The PDK used here is ASAP7 with modified .lib files: the timing, capacitance and power values were changed, while the .lef, .gds and wire RC files are unchanged. All results below are for the modified .lib, and differ from what the original PDK gives.

<file path="src/rtl/slant_rx_multi.sv">
// slant_rx_multi: multi-channel slant-link receiver with ch0 bit-timing recovery, sync detect and lock-step payload deserialiser
module slant_rx_multi #(
  parameter int CH = 4,
  parameter int SAMPLE_W = 8,
  parameter logic [SAMPLE_W-1:0] THRESH = 8'h7f,
  parameter int CNT_W = 8,
  parameter int DEF_BIT_TIME = 24,
  parameter int MIN_BIT_TIME = 4,
  parameter int MAX_BIT_TIME = 36,
  parameter int TRAIN_EDGES = 4,
  parameter int LOSS_BITS = 64,
  parameter int SYNC_W = 24,
  parameter logic [SYNC_W-1:0] SYNC_EVEN = 24'haab155,
  parameter logic [SYNC_W-1:0] SYNC_ODD = 24'haa8d55,
  parameter logic [SYNC_W-1:0] SYNC_LINE = 24'h00a355,
  parameter int PAYLOAD_W = 8,
  parameter int LINE_WORDS = 4
) (
  input  logic                    clk,
  input  logic                    rstn,
  input  logic [CH*SAMPLE_W-1:0]  rx_data,
  output logic [CH*PAYLOAD_W-1:0] out_data,
  output logic                    out_valid,
  output logic                    out_sof,
  output logic                    out_sol,
  output logic                    out_field,
  output logic                    locked,
  output logic [CNT_W-1:0]        bit_time,
  output logic                    lock_lost
);
  localparam int TB = $clog2(TRAIN_EDGES);
  localparam int LW = $clog2(LOSS_BITS + 1);
  localparam int BW = PAYLOAD_W > 1 ? $clog2(PAYLOAD_W) : 1;
  localparam int WW = LINE_WORDS > 1 ? $clog2(LINE_WORDS) : 1;
  typedef enum logic [1:0] {IDLE, TRAIN, LOCKED} tState_e;
  typedef enum logic {HUNT, DATA} dState_e;
  tState_e tState, tNext;
  dState_e dState, dNext;
  logic [CH-1:0] slice, sQ, sQQ;
  logic edge0, inRange, trainDone, wrap, lossHit, strobe;
  logic [CNT_W-1:0] intCnt, bitCnt;
  logic [CNT_W+TB-1:0] sum, sumNext;
  logic [TB:0] trainCnt;
  logic [LW-1:0] lossCnt;
  logic [SYNC_W-1:0] syncReg, syncNext;
  logic [CH-1:0][PAYLOAD_W-1:0] shReg, shNext;
  logic [BW-1:0] dfBit;
  logic [WW-1:0] wordCnt;
  logic isEven, isOdd, isLine, match, wordDone, lastWord, sofPend, solPend;
  always_comb begin
    for (int i = 0; i < CH; i++) begin
      slice[i] = rx_data[i*SAMPLE_W +: SAMPLE_W] > THRESH;
      shNext[i] = {shReg[i][PAYLOAD_W-2:0], sQ[i]};
    end
  end
  assign edge0 = sQ[0] ^ sQQ[0];
  assign inRange = intCnt >= CNT_W'(MIN_BIT_TIME) && intCnt <= CNT_W'(MAX_BIT_TIME);
  assign sumNext = sum + (CNT_W+TB)'(intCnt);
  assign trainDone = tState == TRAIN && edge0 && inRange && trainCnt == (TB+1)'(TRAIN_EDGES - 1);
  assign wrap = bitCnt == bit_time - CNT_W'(1);
  assign lossHit = tState == LOCKED && wrap && !edge0 && lossCnt == LW'(LOSS_BITS - 1);
  assign strobe = tState == LOCKED && bitCnt == (bit_time >> 1) && !edge0;
  assign locked = tState == LOCKED;
  assign syncNext = {syncReg[SYNC_W-2:0], sQ[0]};
  assign isEven = syncNext == SYNC_EVEN;
  assign isOdd = syncNext == SYNC_ODD;
  assign isLine = syncNext == SYNC_LINE;
  assign match = strobe && dState == HUNT && (isEven || isOdd || isLine);
  assign wordDone = strobe && dState == DATA && dfBit == BW'(PAYLOAD_W - 1);
  assign lastWord = wordDone && wordCnt == WW'(LINE_WORDS - 1);
  always_comb begin
    tNext = lossHit ? IDLE : trainDone ? LOCKED : (tState == IDLE && edge0) ? TRAIN : tState;
    dNext = lossHit ? HUNT : match ? DATA : lastWord ? HUNT : dState;
  end
  always_ff @(posedge clk or negedge rstn)
    if (!rstn) begin
      tState <= IDLE;
      dState <= HUNT;
    end else begin
      tState <= tNext;
      dState <= dNext;
    end
  // An out-of-range interval restarts training with the current edge as the new start
  always_ff @(posedge clk or negedge rstn)
    if (!rstn) begin
      sQ <= '0;
      sQQ <= '0;
      intCnt <= '0;
      sum <= '0;
      trainCnt <= '0;
      bit_time <= CNT_W'(DEF_BIT_TIME);
      bitCnt <= '0;
      lossCnt <= '0;
      lock_lost <= 1'b0;
    end else begin
      sQ <= slice;
      sQQ <= sQ;
      intCnt <= edge0 ? CNT_W'(1) : &intCnt ? intCnt : intCnt + CNT_W'(1);
      sum <= tState != TRAIN ? '0 : !edge0 ? sum : inRange ? sumNext : '0;
      trainCnt <= tState != TRAIN ? '0 : !edge0 ? trainCnt : inRange ? trainCnt + (TB+1)'(1) : '0;
      bit_time <= lossHit ? CNT_W'(DEF_BIT_TIME) : trainDone ? CNT_W'(sumNext >> TB) : bit_time;
      bitCnt <= tState != LOCKED || edge0 || wrap ? '0 : bitCnt + CNT_W'(1);
      lossCnt <= tState != LOCKED || edge0 ? '0 : wrap ? lossCnt + LW'(1) : lossCnt;
      lock_lost <= lossHit;
    end
  always_ff @(posedge clk or negedge rstn)
    if (!rstn) begin
      shReg <= '0;
      syncReg <= '0;
      dfBit <= '0;
      wordCnt <= '0;
      sofPend <= 1'b0;
      solPend <= 1'b0;
      out_field <= 1'b0;
      out_valid <= 1'b0;
      out_sof <= 1'b0;
      out_sol <= 1'b0;
      out_data <= '0;
    end else begin
      if (strobe) shReg <= shNext;
      syncReg <= lastWord || lossHit ? '0 : strobe ? syncNext : syncReg;
      dfBit <= match || wordDone ? '0 : strobe && dState == DATA ? dfBit + BW'(1) : dfBit;
      wordCnt <= match ? '0 : wordDone ? wordCnt + WW'(1) : wordCnt;
      sofPend <= match ? isEven || isOdd : wordDone ? 1'b0 : sofPend;
      solPend <= match || (solPend && !wordDone);
      out_field <= match && (isEven || isOdd) ? !isEven : out_field;
      out_valid <= wordDone;
      out_sof <= wordDone && sofPend;
      out_sol <= wordDone && solPend;
      if (wordDone) out_data <= shNext;
    end
endmodule

</file>
<file path="config.mk">
export PLATFORM = asap7
export DESIGN_NAME = slant_rx_multi
export DESIGN_NICKNAME = d
export VERILOG_FILES = /design/src/rtl/slant_rx_multi.sv
export SDC_FILE = /design/constraint.sdc
export NUM_CORES = 1
export LEC_CHECK = 0
export ABC_AREA = 1
export BC_NLDM_LIB_FILES = /design/modified/asap7sc7p5t_AO_RVT_FF_nldm_211120.lib /design/modified/asap7sc7p5t_INVBUF_RVT_FF_nldm_220122.lib /design/modified/asap7sc7p5t_OA_RVT_FF_nldm_211120.lib /design/modified/asap7sc7p5t_SIMPLE_RVT_FF_nldm_211120.lib /design/modified/asap7sc7p5t_SEQ_RVT_FF_nldm_220123.lib
export BUFFER_PORTS_ARGS = -buffer_cell BUFx2_ASAP7_75t_R
export CORE_MARGIN = 1.2
export CORE_UTILIZATION = 45
export CORNER = BC
export DETAILED_ROUTE_END_ITERATION = 8
export HOLD_SLACK_MARGIN = 8.0
export MAX_ROUTING_LAYER = M5
export SYNTH_ARGS = -nofsm -noshare
export SYNTH_HDL_FRONTEND = slang
export SYNTH_SLANG_ARGS = --single-unit
</file>
<file path="constraint.sdc">
# times in ps, capacitances in fF
create_clock -name clk -period 330 [get_ports clk]
set_input_delay 66 -clock clk [delete_from_list [all_inputs] [get_ports clk]]
set_output_delay 66 -clock clk [all_outputs]
set_load 2 [all_outputs]
</file>
<file path="asap7_excerpts/config.mk">
# Some lines of asap7/config.mk
# A value set with ?= is a default, which the design's own settings replace.
export DONT_USE_CELLS          = *x1p*_ASAP7* *xp*_ASAP7*
export DONT_USE_CELLS          += SDF* ICG*
export PLACE_DENSITY ?= 0.60
export MIN_ROUTING_LAYER       ?= M2
export MIN_CLK_ROUTING_LAYER   ?= M4
export MAX_ROUTING_LAYER       ?= M7
</file>
<file path="asap7_excerpts/tech.lef">
# Some lines of asap7/lef/asap7_tech_1x_201209.lef
LAYER M1
  TYPE ROUTING ;
  DIRECTION VERTICAL ;
  PITCH 0.036 ;
  WIDTH 0.018 ;
END M1
LAYER M2
  TYPE ROUTING ;
  DIRECTION HORIZONTAL ;
  WIDTH 0.018 ;
  PITCH 0.045 0.036 ;
END M2
LAYER M3
  TYPE ROUTING ;
  DIRECTION VERTICAL ;
  PITCH 0.036 ;
  WIDTH 0.018 ;
END M3
LAYER M4
  TYPE ROUTING ;
  DIRECTION HORIZONTAL ;
  PITCH 0.048 ;
  WIDTH 0.024 ;
END M4
LAYER M5
  TYPE ROUTING ;
  DIRECTION VERTICAL ;
  PITCH 0.048 ;
  WIDTH 0.024 ;
END M5
LAYER M6
  TYPE ROUTING ;
  DIRECTION HORIZONTAL ;
  PITCH 0.064 ;
  WIDTH 0.032 ;
END M6
LAYER M7
  TYPE ROUTING ;
  DIRECTION VERTICAL ;
  PITCH 0.064 ;
  WIDTH 0.032 ;
  TYPE ROUTING ;
  DIRECTION VERTICAL ;
END M7
# Some lines of asap7/lef/asap7sc7p5t_28_R_1x_220121a.lef
SITE asap7sc7p5t
  CLASS CORE ;
  SIZE 0.054 BY 0.270 ;
END asap7sc7p5t
</file>
<file path="asap7_excerpts/setRC.tcl">
# Some lines of asap7/setRC.tcl
# Resistance in kohm and capacitance in fF, per um of wire. Final timing uses extracted values instead.
set_layer_rc -layer M2 -resistance 4.62311E-02 -capacitance 1.84542E-01
set_layer_rc -layer M3 -resistance 3.63251E-02 -capacitance 1.53955E-01
set_layer_rc -layer M4 -resistance 2.03083E-02 -capacitance 1.89434E-01
set_layer_rc -layer M5 -resistance 1.93005E-02 -capacitance 1.71593E-01
set_layer_rc -layer M6 -resistance 1.18619E-02 -capacitance 1.76146E-01
set_layer_rc -layer M7 -resistance 1.25311E-02 -capacitance 1.47030E-01
set_wire_rc -signal -resistance 3.23151E-02 -capacitance 1.73323E-01
set_wire_rc -clock -resistance 5.13971E-02 -capacitance 1.44549E-01
</file>
<file path="asap7_excerpts/modified/cells.lib">
/* Modified .lib (not the original ASAP7 values) */
/* An excerpt, not the whole library; the values are the modified ones that the flow read. Cells:
   for some kinds of gate, the type with the most total area after synthesis of run 1. It also
   covers part of the worst setup path after synthesis of run 1. Delay tables are given for some
   arcs of that path, cut to the rows and columns near its slews and loads. Where several tables fit
   an arc's edges, the slowest sets its delay; tables that set no delay on this path are left out.
   The other tables are samples, cut to their first index points. Units and nominal conditions, the
   same in each file, are given once. Other cells, attributes and tables are omitted. */
/* /design/modified/asap7sc7p5t_AO_RVT_FF_nldm_211120.lib (modified) */
library (asap7sc7p5t_AO_RVT_FF_nldm_211120) {
  delay_model : table_lookup;
  capacitive_load_unit (1,ff);
  leakage_power_unit : "1pW";
  time_unit : "1ps";
  voltage_unit : "1V";
  nom_voltage : 0.77;
  lu_table_template (delay_template_7x7_x1) {
    variable_1 : input_net_transition;
    variable_2 : total_output_net_capacitance;
  }
  cell (AO21x1_ASAP7_75t_R) {
    area : 0.08748;
    leakage_power () {
      value : 50.0292;
    }
    pin (Y) {
      direction : output;
      function : "(A1 * A2) + (B)";
    }
    pin (A1) {
      direction : input;
      capacitance : 0.409205;
    }
    pin (A2) {
      direction : input;
      capacitance : 0.418554;
    }
    pin (B) {
      direction : input;
      capacitance : 0.418746;
    }
  }
  cell (AOI221x1_ASAP7_75t_R) {
    area : 0.20412;
    pin (Y) {
      direction : output;
      function : "(!A1 * !B1 * !C) + (!A1 * !B2 * !C) + (!A2 * !B1 * !C) + (!A2 * !B2 * !C)";
      timing () {
        related_pin : "C";
        timing_sense : negative_unate;
        timing_type : combinational;
        when : "(A1 * !A2 * B1 * !B2)";
        cell_fall (delay_template_7x7_x1) {
          index_1 ("5, 10");
          index_2 ("0.72, 1.44, 2.88");
          values ( \
            "7.33372, 9.95187, 14.9233", \
            "8.71581, 11.2752, 16.3076" \
          );
        }
      }
    }
    pin (A1) {
      direction : input;
      capacitance : 0.643938;
    }
    pin (A2) {
      direction : input;
      capacitance : 0.613608;
    }
    pin (B1) {
      direction : input;
      capacitance : 0.645518;
    }
    pin (B2) {
      direction : input;
      capacitance : 0.618551;
    }
    pin (C) {
      direction : input;
      capacitance : 0.629205;
    }
  }
}
/* /design/modified/asap7sc7p5t_INVBUF_RVT_FF_nldm_220122.lib (modified) */
library (asap7sc7p5t_INVBUF_RVT_FF_nldm_211120) {
  lu_table_template (delay_template_7x7_x1) {
    variable_1 : input_net_transition;
    variable_2 : total_output_net_capacitance;
  }
  power_lut_template (power_template_7x7_x1) {
    variable_1 : input_transition_time;
    variable_2 : total_output_net_capacitance;
  }
  cell (BUFx2_ASAP7_75t_R) {
    area : 0.0729;
    pin (Y) {
      direction : output;
      function : "A";
      timing () {
        related_pin : "A";
        timing_sense : positive_unate;
        timing_type : combinational;
        cell_rise (delay_template_7x7_x1) {
          index_1 ("20, 40, 80");
          index_2 ("1.44, 2.88, 5.76");
          values ( \
            "17.6209, 19.9822, 24.1982", \
            "21.4422, 23.8795, 28.1094", \
            "26.372, 28.9445, 33.2733" \
          );
        }
      }
    }
    pin (A) {
      direction : input;
      capacitance : 0.380848;
    }
  }
  cell (BUFx3_ASAP7_75t_R) {
    area : 0.08748;
    leakage_power () {
      value : 139.598;
    }
    pin (Y) {
      direction : output;
      function : "A";
    }
    pin (A) {
      direction : input;
      capacitance : 0.457719;
    }
  }
  cell (INVx1_ASAP7_75t_R) {
    area : 0.04374;
    leakage_power () {
      value : 24.4622;
    }
    pin (Y) {
      direction : output;
      function : "!A";
      timing () {
        related_pin : "A";
        timing_sense : negative_unate;
        timing_type : combinational;
        cell_fall (delay_template_7x7_x1) {
          index_1 ("5, 10");
          index_2 ("0.72, 1.44");
          values ( \
            "4.59969, 6.25121", \
            "5.79222, 7.77798" \
          );
        }
      }
      internal_power () {
        related_pin : "A";
        rise_power (power_template_7x7_x1) {
          index_1 ("5, 10");
          index_2 ("0.72, 1.44");
          values ( \
            "0.182653, 0.188116", \
            "0.175864, 0.179152" \
          );
        }
      }
    }
    pin (A) {
      direction : input;
      capacitance : 0.663205;
    }
  }
}
/* /design/modified/asap7sc7p5t_OA_RVT_FF_nldm_211120.lib (modified) */
library (asap7sc7p5t_OA_RVT_FF_nldm_211120) {
  lu_table_template (delay_template_7x7_x1) {
    variable_1 : input_net_transition;
    variable_2 : total_output_net_capacitance;
  }
  cell (OA21x2_ASAP7_75t_R) {
    area : 0.10206;
    leakage_power () {
      value : 120.761;
    }
    pin (Y) {
      direction : output;
      function : "(A1 * B) + (A2 * B)";
      timing () {
        related_pin : "A1";
        timing_sense : positive_unate;
        timing_type : combinational;
        cell_rise (delay_template_7x7_x1) {
          index_1 ("5, 10, 20");
          index_2 ("1.44, 2.88, 5.76");
          values ( \
            "17.0425, 19.8, 24.5232", \
            "18.635, 21.3931, 26.1127", \
            "21.6881, 24.4178, 29.1278" \
          );
        }
      }
    }
    pin (A1) {
      direction : input;
      capacitance : 0.568888;
    }
    pin (A2) {
      direction : input;
      capacitance : 0.596611;
    }
    pin (B) {
      direction : input;
      capacitance : 0.585415;
    }
  }
}
/* /design/modified/asap7sc7p5t_SIMPLE_RVT_FF_nldm_211120.lib (modified) */
library (asap7sc7p5t_SIMPLE_RVT_FF_nldm_250407) {
  lu_table_template (delay_template_7x7) {
    variable_1 : input_net_transition;
    variable_2 : total_output_net_capacitance;
  }
  power_lut_template (power_template_7x7) {
    variable_1 : input_transition_time;
    variable_2 : total_output_net_capacitance;
  }
  cell (AND2x2_ASAP7_75t_R) {
    area : 0.08748;
    pin (Y) {
      direction : output;
      function : "(A * B)";
      timing () {
        related_pin : "A";
        timing_sense : positive_unate;
        timing_type : combinational;
        cell_fall (delay_template_7x7) {
          index_1 ("5, 10, 20, 40");
          index_2 ("1.44, 2.88");
          values ( \
            "13.0142, 14.9997", \
            "14.511, 16.4966", \
            "17.4378, 19.4243", \
            "22.0718, 24.146" \
          );
        }
      }
    }
    pin (A) {
      direction : input;
      capacitance : 0.373248;
    }
    pin (B) {
      direction : input;
      capacitance : 0.380827;
    }
  }
  cell (AND3x1_ASAP7_75t_R) {
    area : 0.08748;
    cell_leakage_power : 56.7444;
    leakage_power () {
      value : 56.7444;
    }
    pin (Y) {
      direction : output;
      function : "(A * B * C)";
    }
    pin (A) {
      direction : input;
      capacitance : 0.431193;
    }
    pin (B) {
      direction : input;
      capacitance : 0.404215;
    }
    pin (C) {
      direction : input;
      capacitance : 0.425975;
    }
  }
  cell (FAx1_ASAP7_75t_R) {
    area : 0.20412;
    cell_leakage_power : 82.8951;
    leakage_power () {
      value : 82.8951;
    }
    pin (CON) {
      direction : output;
      function : "(!A * !B) + (!A * !CI) + (!B * !CI)";
      timing () {
        related_pin : "CI";
        timing_sense : negative_unate;
        timing_type : combinational;
        when : "(!A * B)";
        cell_rise (delay_template_7x7) {
          index_1 ("5, 10, 20");
          index_2 ("1.44, 2.88");
          values ( \
            "18.9191, 27.1717", \
            "20.5002, 28.8121", \
            "23.8402, 32.1607" \
          );
        }
      }
    }
    pin (SN) {
      direction : output;
      function : "(A * B * !CI) + (A * !B * CI) + (!A * B * CI) + (!A * !B * !CI)";
    }
    pin (A) {
      direction : input;
      capacitance : 1.61419;
    }
    pin (B) {
      direction : input;
      capacitance : 1.77116;
    }
    pin (CI) {
      direction : input;
      capacitance : 1.30452;
    }
  }
  cell (NAND2x1_ASAP7_75t_R) {
    area : 0.08748;
    cell_leakage_power : 54.7671;
    leakage_power () {
      value : 54.7671;
    }
    pin (Y) {
      direction : output;
      function : "(!A) + (!B)";
      timing () {
        related_pin : "A";
        timing_sense : negative_unate;
        timing_type : combinational;
        cell_rise (delay_template_7x7) {
          index_1 ("5, 10, 20");
          index_2 ("0.72, 1.44, 2.88");
          values ( \
            "7.91004, 9.95234, 13.9223", \
            "9.58186, 11.6364, 15.6333", \
            "12.5402, 14.9847, 19.1393" \
          );
        }
      }
    }
    pin (A) {
      direction : input;
      capacitance : 0.927923;
    }
    pin (B) {
      direction : input;
      capacitance : 0.929273;
    }
  }
  cell (NOR2x1_ASAP7_75t_R) {
    area : 0.08748;
    cell_leakage_power : 48.1665;
    leakage_power () {
      value : 48.1665;
    }
    pin (Y) {
      direction : output;
      function : "(!A * !B)";
      internal_power () {
        related_pin : "B";
        rise_power (power_template_7x7) {
          index_1 ("5, 10");
          index_2 ("0.72, 1.44");
          values ( \
            "0.897477, 0.918217", \
            "0.874417, 0.891617" \
          );
        }
      }
    }
    pin (A) {
      direction : input;
      capacitance : 0.708136;
    }
    pin (B) {
      direction : input;
      capacitance : 0.717724;
    }
  }
  cell (NOR3x1_ASAP7_75t_R) {
    area : 0.16038;
    pin (Y) {
      direction : output;
      function : "(!A * !B * !C)";
      timing () {
        related_pin : "A";
        timing_sense : negative_unate;
        timing_type : combinational;
        cell_fall (delay_template_7x7) {
          index_1 ("5, 10, 20");
          index_2 ("0.72, 1.44, 2.88");
          values ( \
            "3.98723, 5.12513, 7.2612", \
            "4.84819, 5.98796, 8.14482", \
            "5.9807, 7.49706, 9.96744" \
          );
        }
      }
    }
    pin (A) {
      direction : input;
      capacitance : 0.932899;
    }
    pin (B) {
      direction : input;
      capacitance : 0.907718;
    }
    pin (C) {
      direction : input;
      capacitance : 0.88218;
    }
  }
  cell (OR4x1_ASAP7_75t_R) {
    area : 0.10206;
    cell_leakage_power : 41.657;
    leakage_power () {
      value : 41.657;
    }
    pin (Y) {
      direction : output;
      function : "(A) + (B) + (C) + (D)";
      timing () {
        related_pin : "A";
        timing_sense : positive_unate;
        timing_type : combinational;
        cell_rise (delay_template_7x7) {
          index_1 ("5, 10");
          index_2 ("0.72, 1.44, 2.88");
          values ( \
            "8.25666, 9.96144, 13.1586", \
            "9.4364, 11.1432, 14.3498" \
          );
        }
      }
    }
    pin (A) {
      direction : input;
      capacitance : 0.538683;
    }
    pin (B) {
      direction : input;
      capacitance : 0.503189;
    }
    pin (C) {
      direction : input;
      capacitance : 0.502114;
    }
    pin (D) {
      direction : input;
      capacitance : 0.516963;
    }
  }
  cell (TIEHIx1_ASAP7_75t_R) {
    area : 0.04374;
    cell_leakage_power : 0.657283;
    leakage_power () {
      value : 0.657283;
    }
    pin (H) {
      direction : output;
      function : "1";
    }
  }
  cell (XOR2x2_ASAP7_75t_R) {
    area : 0.16038;
    cell_leakage_power : 91.4776;
    leakage_power () {
      value : 91.4776;
    }
    pin (Y) {
      direction : output;
      function : "(A * !B) + (!A * B)";
      timing () {
        related_pin : "A";
        timing_sense : non_unate;
        timing_type : combinational;
        cell_rise (delay_template_7x7) {
          index_1 ("5, 10");
          index_2 ("1.44, 2.88");
          values ( \
            "21.5932, 24.0099", \
            "22.9649, 25.3854" \
          );
        }
      }
    }
    pin (A) {
      direction : input;
      capacitance : 0.926118;
    }
    pin (B) {
      direction : input;
      capacitance : 1.00602;
    }
  }
}
/* /design/modified/asap7sc7p5t_SEQ_RVT_FF_nldm_220123.lib (modified) */
library (asap7sc7p5t_SEQ_RVT_FF_nldm_220123) {
  lu_table_template (delay_template_7x7) {
    variable_1 : input_net_transition;
    variable_2 : total_output_net_capacitance;
  }
  power_lut_template (passive_power_template_7x1) {
    variable_1 : input_transition_time;
  }
  cell (DFFASRHQNx1_ASAP7_75t_R) {
    area : 0.37908;
    leakage_power () {
      value : 209.738;
    }
    pin (QN) {
      direction : output;
      function : "IQN";
      timing () {
        related_pin : "CLK";
        timing_sense : non_unate;
        timing_type : rising_edge;
        cell_rise (delay_template_7x7) {
          index_1 ("5, 10");
          index_2 ("1.44, 2.88");
          values ( \
            "46.5472, 53.2512", \
            "48.3011, 55.0084" \
          );
        }
      }
    }
    pin (CLK) {
      direction : input;
      capacitance : 0.437742;
      internal_power () {
        when : "(!D * !RESETN * !SETN * !QN)";
        rise_power (passive_power_template_7x1) {
          index_1 ("5, 10");
          values ( \
            "0.43485, 0.428558" \
          );
        }
      }
    }
    pin (D) {
      direction : input;
      capacitance : 0.542383;
    }
    pin (RESETN) {
      direction : input;
      capacitance : 0.698531;
    }
    pin (SETN) {
      direction : input;
      capacitance : 1.01308;
    }
    ff (IQN,IQNN) {
      clear : "!SETN";
      clocked_on : "CLK";
      next_state : "!D";
      preset : "!RESETN";
    }
  }
}
</file>
(results with the modified .lib)
---- Word-level counts from Yosys, hierarchy flattened ----
Cells that the tools add are included.
operators by class
  add/subtract/negate cells ............... 8
  bitwise gates (word level) .............. 2
  reductions and logical operators ........ 39
  order comparisons ....................... 6
  eq/ne operators ......................... 14
  multiplexer cells ....................... 27
operators by type and width
  kind                    number
  $eq A24 B24 Y1 const B  2
  $mux W23                2
  $mux W8                 5
  $gt A8 B7 Y1 const B    4
  $mux W10                3
  $eq A24 B16 Y1 const B  1
  $logic_and A1 B1 Y1     19
  $add A8 B1 Y8 const B   2
  $mux W3                 5
  $mux W7                 2
  $reduce_bool A2 Y1      6
  $add A10 B8 Y10         1
  $mux W2                 5
  $eq A8 B7 Y1            1
  $eq A8 B8 Y1            1
  $ge A8 B3 Y1 const B    1
  $le A8 B6 Y1 const B    1
  $reduce_and A8 Y1       1
  $sub A8 B1 Y8 const B   1
  $add A7 B1 Y7 const B   1
  $eq A7 B6 Y1 const B    1
  $logic_or A1 B1 Y1      7
  $add A3 B1 Y3 const B   2
  $reduce_bool A3 Y1      2
  other kinds (12)        20
storage, ports and cells
  output and inout port bits .............. 46
  word-level logic and storage cells ...... 121
  register bits after elaboration ......... 147
  bits of input ports ..................... 34

---- Depth between registers and ports, before layout ----
Gate-level depths: netlist of run 1.
  depth in word-level cells ............... 9
  gate-level depth with buffers ........... 18
  depth with buffers taken out ............ 17

---- Least setup slack after synthesis of run 1 ----
OpenSTA, ideal clock, no wires.
  path kind ............................... flip-flop to flip-flop
  start point ............................. register intCnt[1]
  end point ............................... register sum[9]
  setup time .............................. 16.9 ps
  cell stages (with the launch flop) ...... 17
  data arrival time ....................... 187.6 ps
  data required time ...................... 313.1 ps
  path buffers ............................ 1
  clock period less this slack ............ 204.4 ps
  setup slack ............................. 125.6 ps
  path through ............................ DFFASRHQNx1 -> BUFx2 -> NOR2x1 -> NOR2x1 -> AOI221x1 -> NOR2x1 -> INVx1 -> FAx1 -> NOR2x1 -> NOR2x1 -> NOR2x1 -> AOI21x1 -> NOR3x1 -> AND2x2 -> NOR2x1 -> AOI21x1 -> INVx1
on the way
  cells in the longest elaborated chain, start to end .. 5
  elaborated cells on any way between the ends .. 7
  those cells by class .................... add/sub: 1; order compare: 2; mux: 3; reduce/logical: 1
ends and longest elaborated chain
  item                                                 line  source
  start, declared                                      41    logic [CNT_W-1:0] intCnt, bitCnt;
  start signal, assigned                               98    intCnt <= edge0 ? CNT_W'(1) : &intCnt ? intCnt : intCnt + CNT_W'(1);
  $ge A8 B3 Y1 / $le A8 B6 Y1 (equally long branches)  57    assign inRange = intCnt >= CNT_W'(MIN_BIT_TIME) && intCnt <= CNT_W'(MAX_BIT_TIME);
  $logic_and A1 B1 Y1                                  57
  $mux W10 (*) (3 in a row)                            99    sum <= tState != TRAIN ? '0 : !edge0 ? sum : inRange ? sumNext : '0;
  end signal, assigned                                 99
  end, declared                                        42    logic [CNT_W+TB-1:0] sum, sumNext;
Every way passes the cells marked *; elsewhere a longest branch is shown, timed or not. The select of a mux whose other input is x is not followed.
A chain may end at the register's enable or synchronous reset.

---- Final worst setup path of run 1 ----
  start point ............................. register bit_time[1]
  end point ............................... register dfBit[0]
on the way
  cells in the longest elaborated chain, start to end .. 7
  elaborated cells on any way between the ends .. 10
  those cells by class .................... eq/ne: 1; mux: 1; reduce/logical: 8
ends and longest elaborated chain
  item                                                  line         source
  start, declared                                       28           output logic [CNT_W-1:0] bit_time,
  start signal, assigned                                91           bit_time <= CNT_W'(DEF_BIT_TIME);
  start signal, assigned                                101          bit_time <= lossHit ? CNT_W'(DEF_BIT_TIME) : trainDone ? CNT_W'(sumNext >> TB) : bit_time;
  $eq A8 B7 Y1 (*)                                      62           assign strobe = tState == LOCKED && bitCnt == (bit_time >> 1) && !edge0;
  $logic_and A1 B1 Y1 (*) (2 in a row)                  62
  $logic_and A1 B1 Y1 (on tied branches)                68, 69, 122
  $logic_and A1 B1 Y1 (on tied branches)                68, 69
  $logic_or A1 B1 Y1                                    122          dfBit <= match || wordDone ? '0 : strobe && dState == DATA ? dfBit + BW'(1) : dfBit;
  $mux W3 / $reduce_bool A2 Y1 (equally long branches)  -
  end signal, assigned                                  122
  end, declared                                         47           logic [BW-1:0] dfBit;
Every way passes the cells marked *; elsewhere a longest branch is shown, timed or not.

---- Cells and area after synthesis of run 1, for the excerpt's cell types ----
instances and area
  library cell                   number  total area (um^2)
  DFFASRHQNx1                    147     55.725
  NOR2x1                         218     19.071
  NOR3x1                         74      11.868
  INVx1                          223     9.754
  AO21x1                         64      5.599
  BUFx3                          47      4.112
  BUFx2                          46      3.353
  XOR2x2                         19      3.047
  AND3x1                         24      2.100
  NAND2x1                        16      1.400
  OA21x2                         13      1.327
  AND2x2                         11      0.962
  FAx1                           2       0.408
  OR4x1                          3       0.306
  AOI221x1                       1       0.204
  TIEHIx1                        1       0.044
  types not in the excerpt (18)  141     16.038
  total                          1,050   135.317

---- Worst setup path after synthesis of run 1, arc by arc ----
OpenSTA, ideal clock, no wires.
start of the path
  path kind ............................... flip-flop to flip-flop
  launch clock arrival .................... 0.0 ps
arcs
  library cell  arc      edges       slew at the input (ps)  load capacitance (fF)  cell delay (ps)  arrival at the output (ps)
  DFFASRHQNx1   CLK->QN  rise->rise  0.0                     2.00                   47.4             47.4
  BUFx2         A->Y     rise->rise  25.2                    3.66                   22.1             69.5
  NOR2x1        A->Y     rise->fall  14.8                    0.71                   5.7              75.2
  NOR2x1        A->Y     fall->rise  7.3                     0.63                   4.3              79.6
  AOI221x1      C->Y     rise->fall  4.9                     0.72                   7.3              86.8
  NOR2x1        B->Y     fall->rise  20.8                    1.38                   7.1              93.9
  INVx1         A->Y     rise->fall  9.1                     1.30                   7.1              101.0
  FAx1          CI->CON  fall->rise  8.7                     1.69                   21.5             122.6
  NOR2x1        A->Y     rise->fall  40.3                    0.72                   8.3              130.9
  NOR2x1        B->Y     fall->rise  8.9                     0.72                   4.2              135.1
  NOR2x1        B->Y     rise->fall  5.2                     1.65                   4.9              140.0
  AOI21x1       A2->Y    fall->rise  7.6                     1.65                   10.0             150.0
  NOR3x1        A->Y     rise->fall  14.3                    1.79                   7.2              157.2
  AND2x2        A->Y     fall->fall  10.5                    1.65                   14.9             172.1
  NOR2x1        B->Y     fall->rise  6.8                     0.72                   3.9              176.0
  AOI21x1       A2->Y    rise->fall  4.9                     0.66                   5.6              181.6
  INVx1         A->Y     fall->rise  10.2                    0.54                   6.0              187.6
end of the path
  data arrival time ....................... 187.6 ps
  data required time ...................... 313.1 ps
  setup slack ............................. 125.6 ps

(results with the modified .lib)
==> results.toml, run 1 <==
[outcome]
status = "completed"

[timing]
rsz0062_at_grt = "no"
relSlewSlack = 0.557
worst_pin_slew_ps = 142
hold_slack_ps = 12.0
max_freq_mhz = 3710
finalSetupViolations = 0
final.setup.tns_ps = 0
finalClockSkew_ps = 5.17
setup_slack_ps = 60.1
post-route-min-period_ps = 270
fin_crit_sh = 0.818
report.final.slew_viol_count = 0
hold_viol_final = 0

[logic_synthesis]
synth.area.top_cells = "DFFASRHQNx1, NOR2x1, NOR3x1"
ys_ff_latch = 147
yosys_warnings = 1
async_flop_share = 1.00
synth_top_cell_by_area = "DFFASRHQNx1"
synth_ff_type = "DFFASRHQNx1"
synth-seq-area-share = 0.412
synthCells = 1050
avgSynthCellArea_um2 = 0.129
ys_types = 34
netlist_area_um2 = 135
synth_top_cell_area_share = 0.412

[final_layout]
fin_area_um2 = 146
drive_gt1_frac = 0.164
syn_to_final_growth_pct = 8.09
fin_nets = 1202
diodes = 0

[global_route]
grt_pass1_wl_um = 3360
grt_pass1_vias = 7108
grt_overflow = 0
grt_max_degree = 62
grtUsagem2 = 0.158
top_usage_layer = "M2"
m4_usage = 0.0187
gr-usage-m3 = 0.126
track_usage = 0.0853

[setup_path]
arrival_ps = 309
required_ps = 370
crit_fanout = 38
end_kind = "register"
startpoint_type = "register"
crit_type = "reg2reg"

[place]
gp_congestion = 0.588
post_dp_cell_area_um2 = 140
place_hpwl_um = 1410
port_buffers = 51
dp_slack_ps = 65.2

[min_path]
hold_class = "in2async"

[run]
maxCapViolCount = 0

[route]
num_vias = 7500
viasPerCell = 5.75
drt-total-wl_um = 1940
drt_first_pass_iters = 4
final_antenna_net_count = 0
drt-initial-drc-count = 136
wl_per_cell_um = 1.49
drc = 0

[clock_tree]
cts.sinks = 147
cts_setup_buffers = 0
htree_num_levels = 4
clk_pin_slew_ps = 12
cts_root_buffer = "BUFx4"
cts_tree = "built"
clockBufferDepth = 2
cts_buffers = 17
clk_latency_ps = 58

[power_and_ir_drop]
peakVddDrop_uv = 5250
power_density_nw_per_um2 = 11100
leakage_nw = 63.3

[die]
dieWidth_um = 19.7
core_area_um2 = 294
die_h_um = 19.7
die-area_um2 = 390
start_util = 0.460
rows = 63
num_io_pins = 80
[cell usage in the layout, fill, tap and decap left out, types with 16 or more instances in the layout]
master / n
BUFx10: 16
AND3x1: 24
BUFx2: 54
TIEHIx1: 147
NOR3x1: 74
AOI21x1: 47
INVx1: 223
DFFASRHQNx1: 147
INVx2: 31
NAND2x1: 16
NOR2x1: 218
AO21x1: 64
XOR2x2: 19
[Yosys cell counts (11+ instances only)]
| master | count |
|---|---|
| BUFx3 | 47 |
| NAND2x1 | 16 |
| NOR2x1 | 218 |
| AOI21x1 | 47 |
| XOR2x2 | 19 |
| INVx1 | 223 |
| AND2x2 | 11 |
| AO21x1 | 64 |
| AND3x1 | 24 |
| OA21x2 | 13 |
| BUFx2 | 46 |
| INVx2 | 31 |
| DFFASRHQNx1 | 147 |
| NOR3x1 | 74 |
| BUFx6f | 11 |
[stage by stage]
stage / std cells / util / power, mW
floorplan: 1196 / - / 0.594
global route: 1304 / 0.498 / 1.66
detailed placement: 1269 / 0.475 / 0.611
CTS: 1304 / 0.498 / 1.63
global placement: 1269 / 0.475 / 0.610
finish: 1304 / 0.498 / 1.62
[state kept, by name, indices dropped and copies added, names as in the netlist, 2 cells and up]
| signal | count |
|---|---|
| syncReg | 23 |
| bit_time | 8 |
| intCnt | 8 |
| bitCnt | 8 |
| out_data | 32 |
| sQ | 4 |
| trainCnt | 3 |
| lossCnt | 7 |
| shNext | 28 |
| tState | 2 |
| dfBit | 3 |
| sum | 10 |
| wordCnt | 2 |
[power by group]
group	internal, mW	total [mW]	leakage (nW)	switching, mW
clock network	0.763	1.02	6.01	0.256
logic	0.0422	0.0948	41.1	0.0525
registers	0.498	0.506	16.2	0.00786
total	1.30	1.62	63.3	0.316
[worst paths after layout]
kind                        startpoint          to  slack, ps  cells past startpoint
max in group asynchronous         rstn  lossCnt[6]        208                      2
min                               rstn  lossCnt[3]         12                      1
max reg2reg                bit_time[1]    dfBit[0]         60                     13
max                        bit_time[1]    dfBit[0]         60                     13
min reg2reg                    sofPend     out_sof         37                      1
min in group clk           rx_data[31]       sQ[3]         17                      2
[critical path, stage by stage (launching register included)]
cell	delay, ps
DFFASRHQNx1	79
INVx3	8
NOR2x1	7
AOI211x1	8
INVx1	10
NOR3x1	9
NAND2x2	25
BUFx3	41
NOR2x1	14
INVx1	8
NOR2x1	11
NOR2x1	6
INVx1	8
NOR3x1	5
[timing repair]
item,4_1_cts,5_1_grt
resized for setup,0,0
hold endpoints to repair,4,0
hold buffers,4,0
[cell families after synthesis]
group	count (synthesis)	synth area share
buffers and inverters	373	0.165
and+or+nand+nor	369	0.288
DFF	147	0.412
AOI/OAI and AO/OA	133	0.102
xor gates and xnor gates	25	0.0297
adders and majority gates	2	0.00302
other	1	0.000323
[per-layer routing]
layer,vias to the layer above,routed length [um]
M3,190,927
M1,3130,-
M6,0,0
M7,-,0
M4,44,96
M2,4136,864
M5,0,51
[area by class of cell]
type	instances	area [um2]
timing repair buffer	62	4.75
sequential	147	55.7
multi-input combinational	529	57.2
clock inverter	9	1.05
clock buffer	22	5.26
tap	126	3.67
inverter	262	12.2
tie	147	6.43
fill	1571	148
Note: power is estimated with default switching activity, not from simulation.
==> run 2: changes to the inputs <==
Settings changed: PLACE_DENSITY set to 0.67.
Clock period 330 ps to 230 ps, I/O delays scaled along.
(results with the modified .lib)
==> results.toml, run 2 (synthesized netlist as in run 1, its figures left out) <==
[clock_tree]
cts_buffers = 17
clk_latency_ps = 58
cts.sinks = 147
clk_pin_slew_ps = 12
cts_root_buffer = "BUFx4"
cts_tree = "built"
htree_num_levels = 4
clockBufferDepth = 2

[final_layout]
largest_reg_flops = 32
diodes = 0
drive_gt1_frac = 0.187
layout_common_cells = "INVx1, NOR2x1, DFFASRHQNx1, TIEHIx1, NOR3x1"
regMostFlops = "out_data"
syn_to_final_growth_pct = 9.58
final_common_cell = "INVx1"
fin_nets = 1234

[min_path]
hold_class = "in2async"

[power_and_ir_drop]
leakage_nw = 65.2
peakVddDrop_uv = 9250
total_power_mw = 2.08
power_density_nw_per_um2 = 14000

[timing]
final.setup.tns_ps = 0
relSlewSlack = 0.730
rsz0062_at_grt = "no"
hold_viol_final = 0
max_freq_mhz = 4550
finalClockSkew_ps = 4.29
post-route-min-period_ps = 220
worst_pin_slew_ps = 86.4
fin_crit_sh = 0.955
report.final.slew_viol_count = 0
finalSetupViolations = 0

[place]
port_buffers = 51
gp_congestion = 0.583
place_hpwl_um = 1490

[die]
rows = 63
die_h_um = 19.7
dieWidth_um = 19.7
num_io_pins = 80
core_area_um2 = 294
die-area_um2 = 390
start_util = 0.460

[setup_path]
crit_fanout = 22
required_ps = 270
cp_cell_sequence = "INVx3, NOR2x1, NOR2x2, NOR2x2, INVx5, NOR3x1, INVx2, NOR3x1, NAND2x1, NOR3x1, NOR3x1, BUFx6f, AOI21x1, INVx2"
r2r_start = "sQ[0]"
critPathSlowestCell = "DFFASRHQNx1"
arrival_ps = 259
slowest_delay_ps = 58
crit_type = "reg2reg"
r2r_slack_ps = 10
r2r-end = "syncReg[15]"
startpoint_type = "register"
path_common_cell = "NOR3x1"
end_kind = "register"
reg2reg_depth = 14

[run]
maxCapViolCount = 0

[route]
drc = 0
drt-initial-drc-count = 173
drt_first_pass_iters = 4
drt-total-wl_um = 1990
wl_per_cell_um = 1.49
num_vias = 7794
viasPerCell = 5.83
final_antenna_net_count = 0

[global_route]
grt_pass1_vias = 7441
top_usage_layer = "M2"
gr-usage-m3 = 0.137
grt_max_degree = 55
track_usage = 0.0860
grt_overflow = 0
grtUsagem2 = 0.151
grt_pass1_wl_um = 3420
m4_usage = 0.0174

[outcome]
status = "completed"
[run 2: routing by layer]
metal  up-vias  wire length, um  share of wire
M4          46              111          0.056
M3         246             1020           0.51
M2        4307              812           0.41
M6           0                0              0
M1        3195                -              -
M5           0               44          0.022
M7           -                0              0
[run 2: what timing repair did]
action / 4_1_cts / 5_1_grt
hold endpoints to repair: 31 / 1
resized for setup: 0 / 0
endpoints found under the setup margin: 0 / 2
setup buffers: 0 / 1
hold buffers: 14 / 1
[run 2: worst max path at each step]
stage                    from           to  slack [ps]  cells past startpoint
floorplan           intCnt[1]       sum[9]          26                     16
global placement        sQ[0]  syncReg[13]          19                     14
detailed placement      sQ[0]  syncReg[17]          17                     14
CTS                     sQ[0]  syncReg[17]          13                     14
global route            sQ[0]  syncReg[13]           2                     14
finish                  sQ[0]  syncReg[15]          10                     14
[run 2: per-stage QoR]
step           hold WS [ps]  instance area [um2]  cells   util  setup slack [ps]
3_5_place_dp           38.0                  142   1289  0.481              16.8
6_report               15.8                  148   1337  0.504              10.4
3_3_place_gp           37.9                  142   1289  0.481              18.9
5_1_grt                14.3                  148   1337  0.504              1.85
2_1_floorplan          16.3                  142   1196      -              25.6
4_1_cts                8.06                  148   1335  0.504              12.7
[run 2: area by class of cell]
type | count | area [um2]
repair buffers | 94 | 7.51
inverters | 262 | 12.2
fillers | 1561 | 146
clock inverters | 13 | 1.68
tie cells | 147 | 6.43
well taps | 126 | 3.67
clock buffers | 19 | 3.89
flip-flops and latches | 147 | 55.7
multi-input cells | 529 | 57.2
[run 2: power breakdown]
part | switching [mW] | internal, mW
combinational | 0.0792 | 0.0746
clock | 0.387 | 0.818
sequential | 0.0102 | 0.714
total | 0.476 | 1.61
[run 2: worst max-delay path, delay by kind of cell, from the launching register on]
kind	cells	cell delay [ps]
compound gates	1	11
buf+inv	5	50
flops	1	58
simple gates	8	69
==> run 3: changes to the inputs <==
Settings changed: CELL_PAD_IN_SITES_DETAIL_PLACEMENT set to 1, CELL_PAD_IN_SITES_GLOBAL_PLACEMENT set to 1, CORE_UTILIZATION 45 to 44, PLACE_DENSITY 0.67 to not set, PLACE_DENSITY_LB_ADDON set to 0.1.
(results with the modified .lib)
==> results.toml, run 3 (synthesized netlist as in run 1, its figures left out) <==
[outcome]
status = "completed"

[die]
core_area_um2 = 301
rows = 64
start_util = 0.449
die_h_um = 19.9
die-area_um2 = 397
dieWidth_um = 19.9
num_io_pins = 80

[clock_tree]
cts_setup_buffers = 0
cts_buffers = 17
ctsResizeCount = 0
clk_pin_slew_ps = 12
clockBufferDepth = 2
clk_latency_ps = 58
htree_num_levels = 4
cts.sinks = 147
cts_root_buffer = "BUFx4"
cts_tree = "built"
ctsHoldBuffers = 12

[final_layout]
fin_area_um2 = 150
diodes = 0
layout_common_cells = "INVx1, NOR2x1, DFFASRHQNx1, TIEHIx1, NOR3x1"
drive_gt1_frac = 0.187
final_common_cell = "INVx1"
stdcell_count = 1339
regMostFlops = "out_data"
fillers = 2111
largest_reg_flops = 32
regArea_um2 = 55.7
multi_input_area_um2 = 57.2
syn_to_final_growth_pct = 10.6
fin_nets = 1234

[power_and_ir_drop]
power_density_nw_per_um2 = 14800
peakVddDrop_uv = 7410
leakage_nw = 66.7

[route]
drt-initial-drc-count = 187
wl_per_cell_um = 1.62
drc = 0
viasPerCell = 5.84
drt-total-wl_um = 2160
final_antenna_net_count = 0
drt_first_pass_iters = 3
num_vias = 7818

[setup_path]
required_ps = 269
reg2reg_depth = 15
startpoint_type = "register"
end_kind = "register"
r2r_slack_ps = 13
crit_fanout = 11
arrival_ps = 257
crit_type = "reg2reg"

[place]
port_buffers = 51
dp_cells = 1294
place_hpwl_um = 1620
dp_slack_ps = 15.9
gp_congestion = 0.558
post_dp_cell_area_um2 = 142

[timing]
rsz0062_at_grt = "no"
report.final.slew_viol_count = 0
worst_pin_slew_ps = 108
hold_viol_final = 0
hold_slack_ps = 10.8
max_freq_mhz = 4600
final.setup.tns_ps = 0
fin_crit_sh = 0.944
relSlewSlack = 0.662
finalClockSkew_ps = 4.73
post-route-min-period_ps = 217
setup_slack_ps = 12.8
finalSetupViolations = 0

[global_route]
grt_pass1_vias = 7717
grt_overflow = 0
grt_pass1_wl_um = 3650
grt_max_degree = 46
track_usage = 0.0923

[run]
maxCapViolCount = 0

[min_path]
hold_class = "in2async"
==> run 3: through the flow <==
stage	power (mW)	utilization
6_report	2.22	0.497
5_1_grt	2.28	0.497
4_1_cts	2.23	0.496
3_5_place_dp	0.893	0.472
3_3_place_gp	0.892	0.472
2_1_floorplan	0.852	-
==> run 3: final cells by class <==
| type | instances | area share |
|---|---|---|
| sequential | 147 | 0.372 |
| clock buffer | 21 | 0.0303 |
| inverter | 262 | 0.0813 |
| tap | 128 | 0.0249 |
| timing repair buffer | 94 | 0.0531 |
| clock inverter | 11 | 0.0131 |
| multi-input combinational | 529 | 0.382 |
| tie | 147 | 0.0430 |
==> run 3: where the power goes <==
part	internal, mW	switching, mW	total [mW]
sequential	0.714	0.00923	0.723
combinational	0.0789	0.0799	0.159
clock	0.943	0.393	1.34
total	1.74	0.483	2.22
==> run 3: worst paths after layout <==
path,start,endpoint
min in group clk,rx_data[31],sQ[3]
worst min register to register,solPend,out_sol
worst min-delay path,rstn,lossCnt[3]
worst max register to register,bit_time[2],syncReg[5]
max in group asynchronous,rstn,wordCnt[0]
worst max-delay path,bit_time[2],syncReg[5]
==> run 3: routing by layer <==
| layer | vias to the layer above | wire, um | GRT usage |
|---|---|---|---|
| M1 | 3194 | - | - |
| M2 | 4413 | 959 | 0.167 |
| M3 | 165 | 1070 | 0.144 |
| M4 | 46 | 82 | 0.0160 |
| M5 | 0 | 55 | 0.0192 |
| M6 | 0 | 0 | - |
| M7 | - | 0 | - |
==> run 3: worst max-delay path: stages, from the launching register on <==
cell and delay, ps:
DFFASRHQNx1 59, BUFx3 25, INVx3 7, NOR2x1 7, NOR2x1 5, NOR2x1 4, NOR2x1 4, NOR2x1 3
INVx1 6, NOR3x1 6, INVx2 9, NOR3x2 10, BUFx3 27, NOR3x1 7, AOI21x1 7, INVx2 6
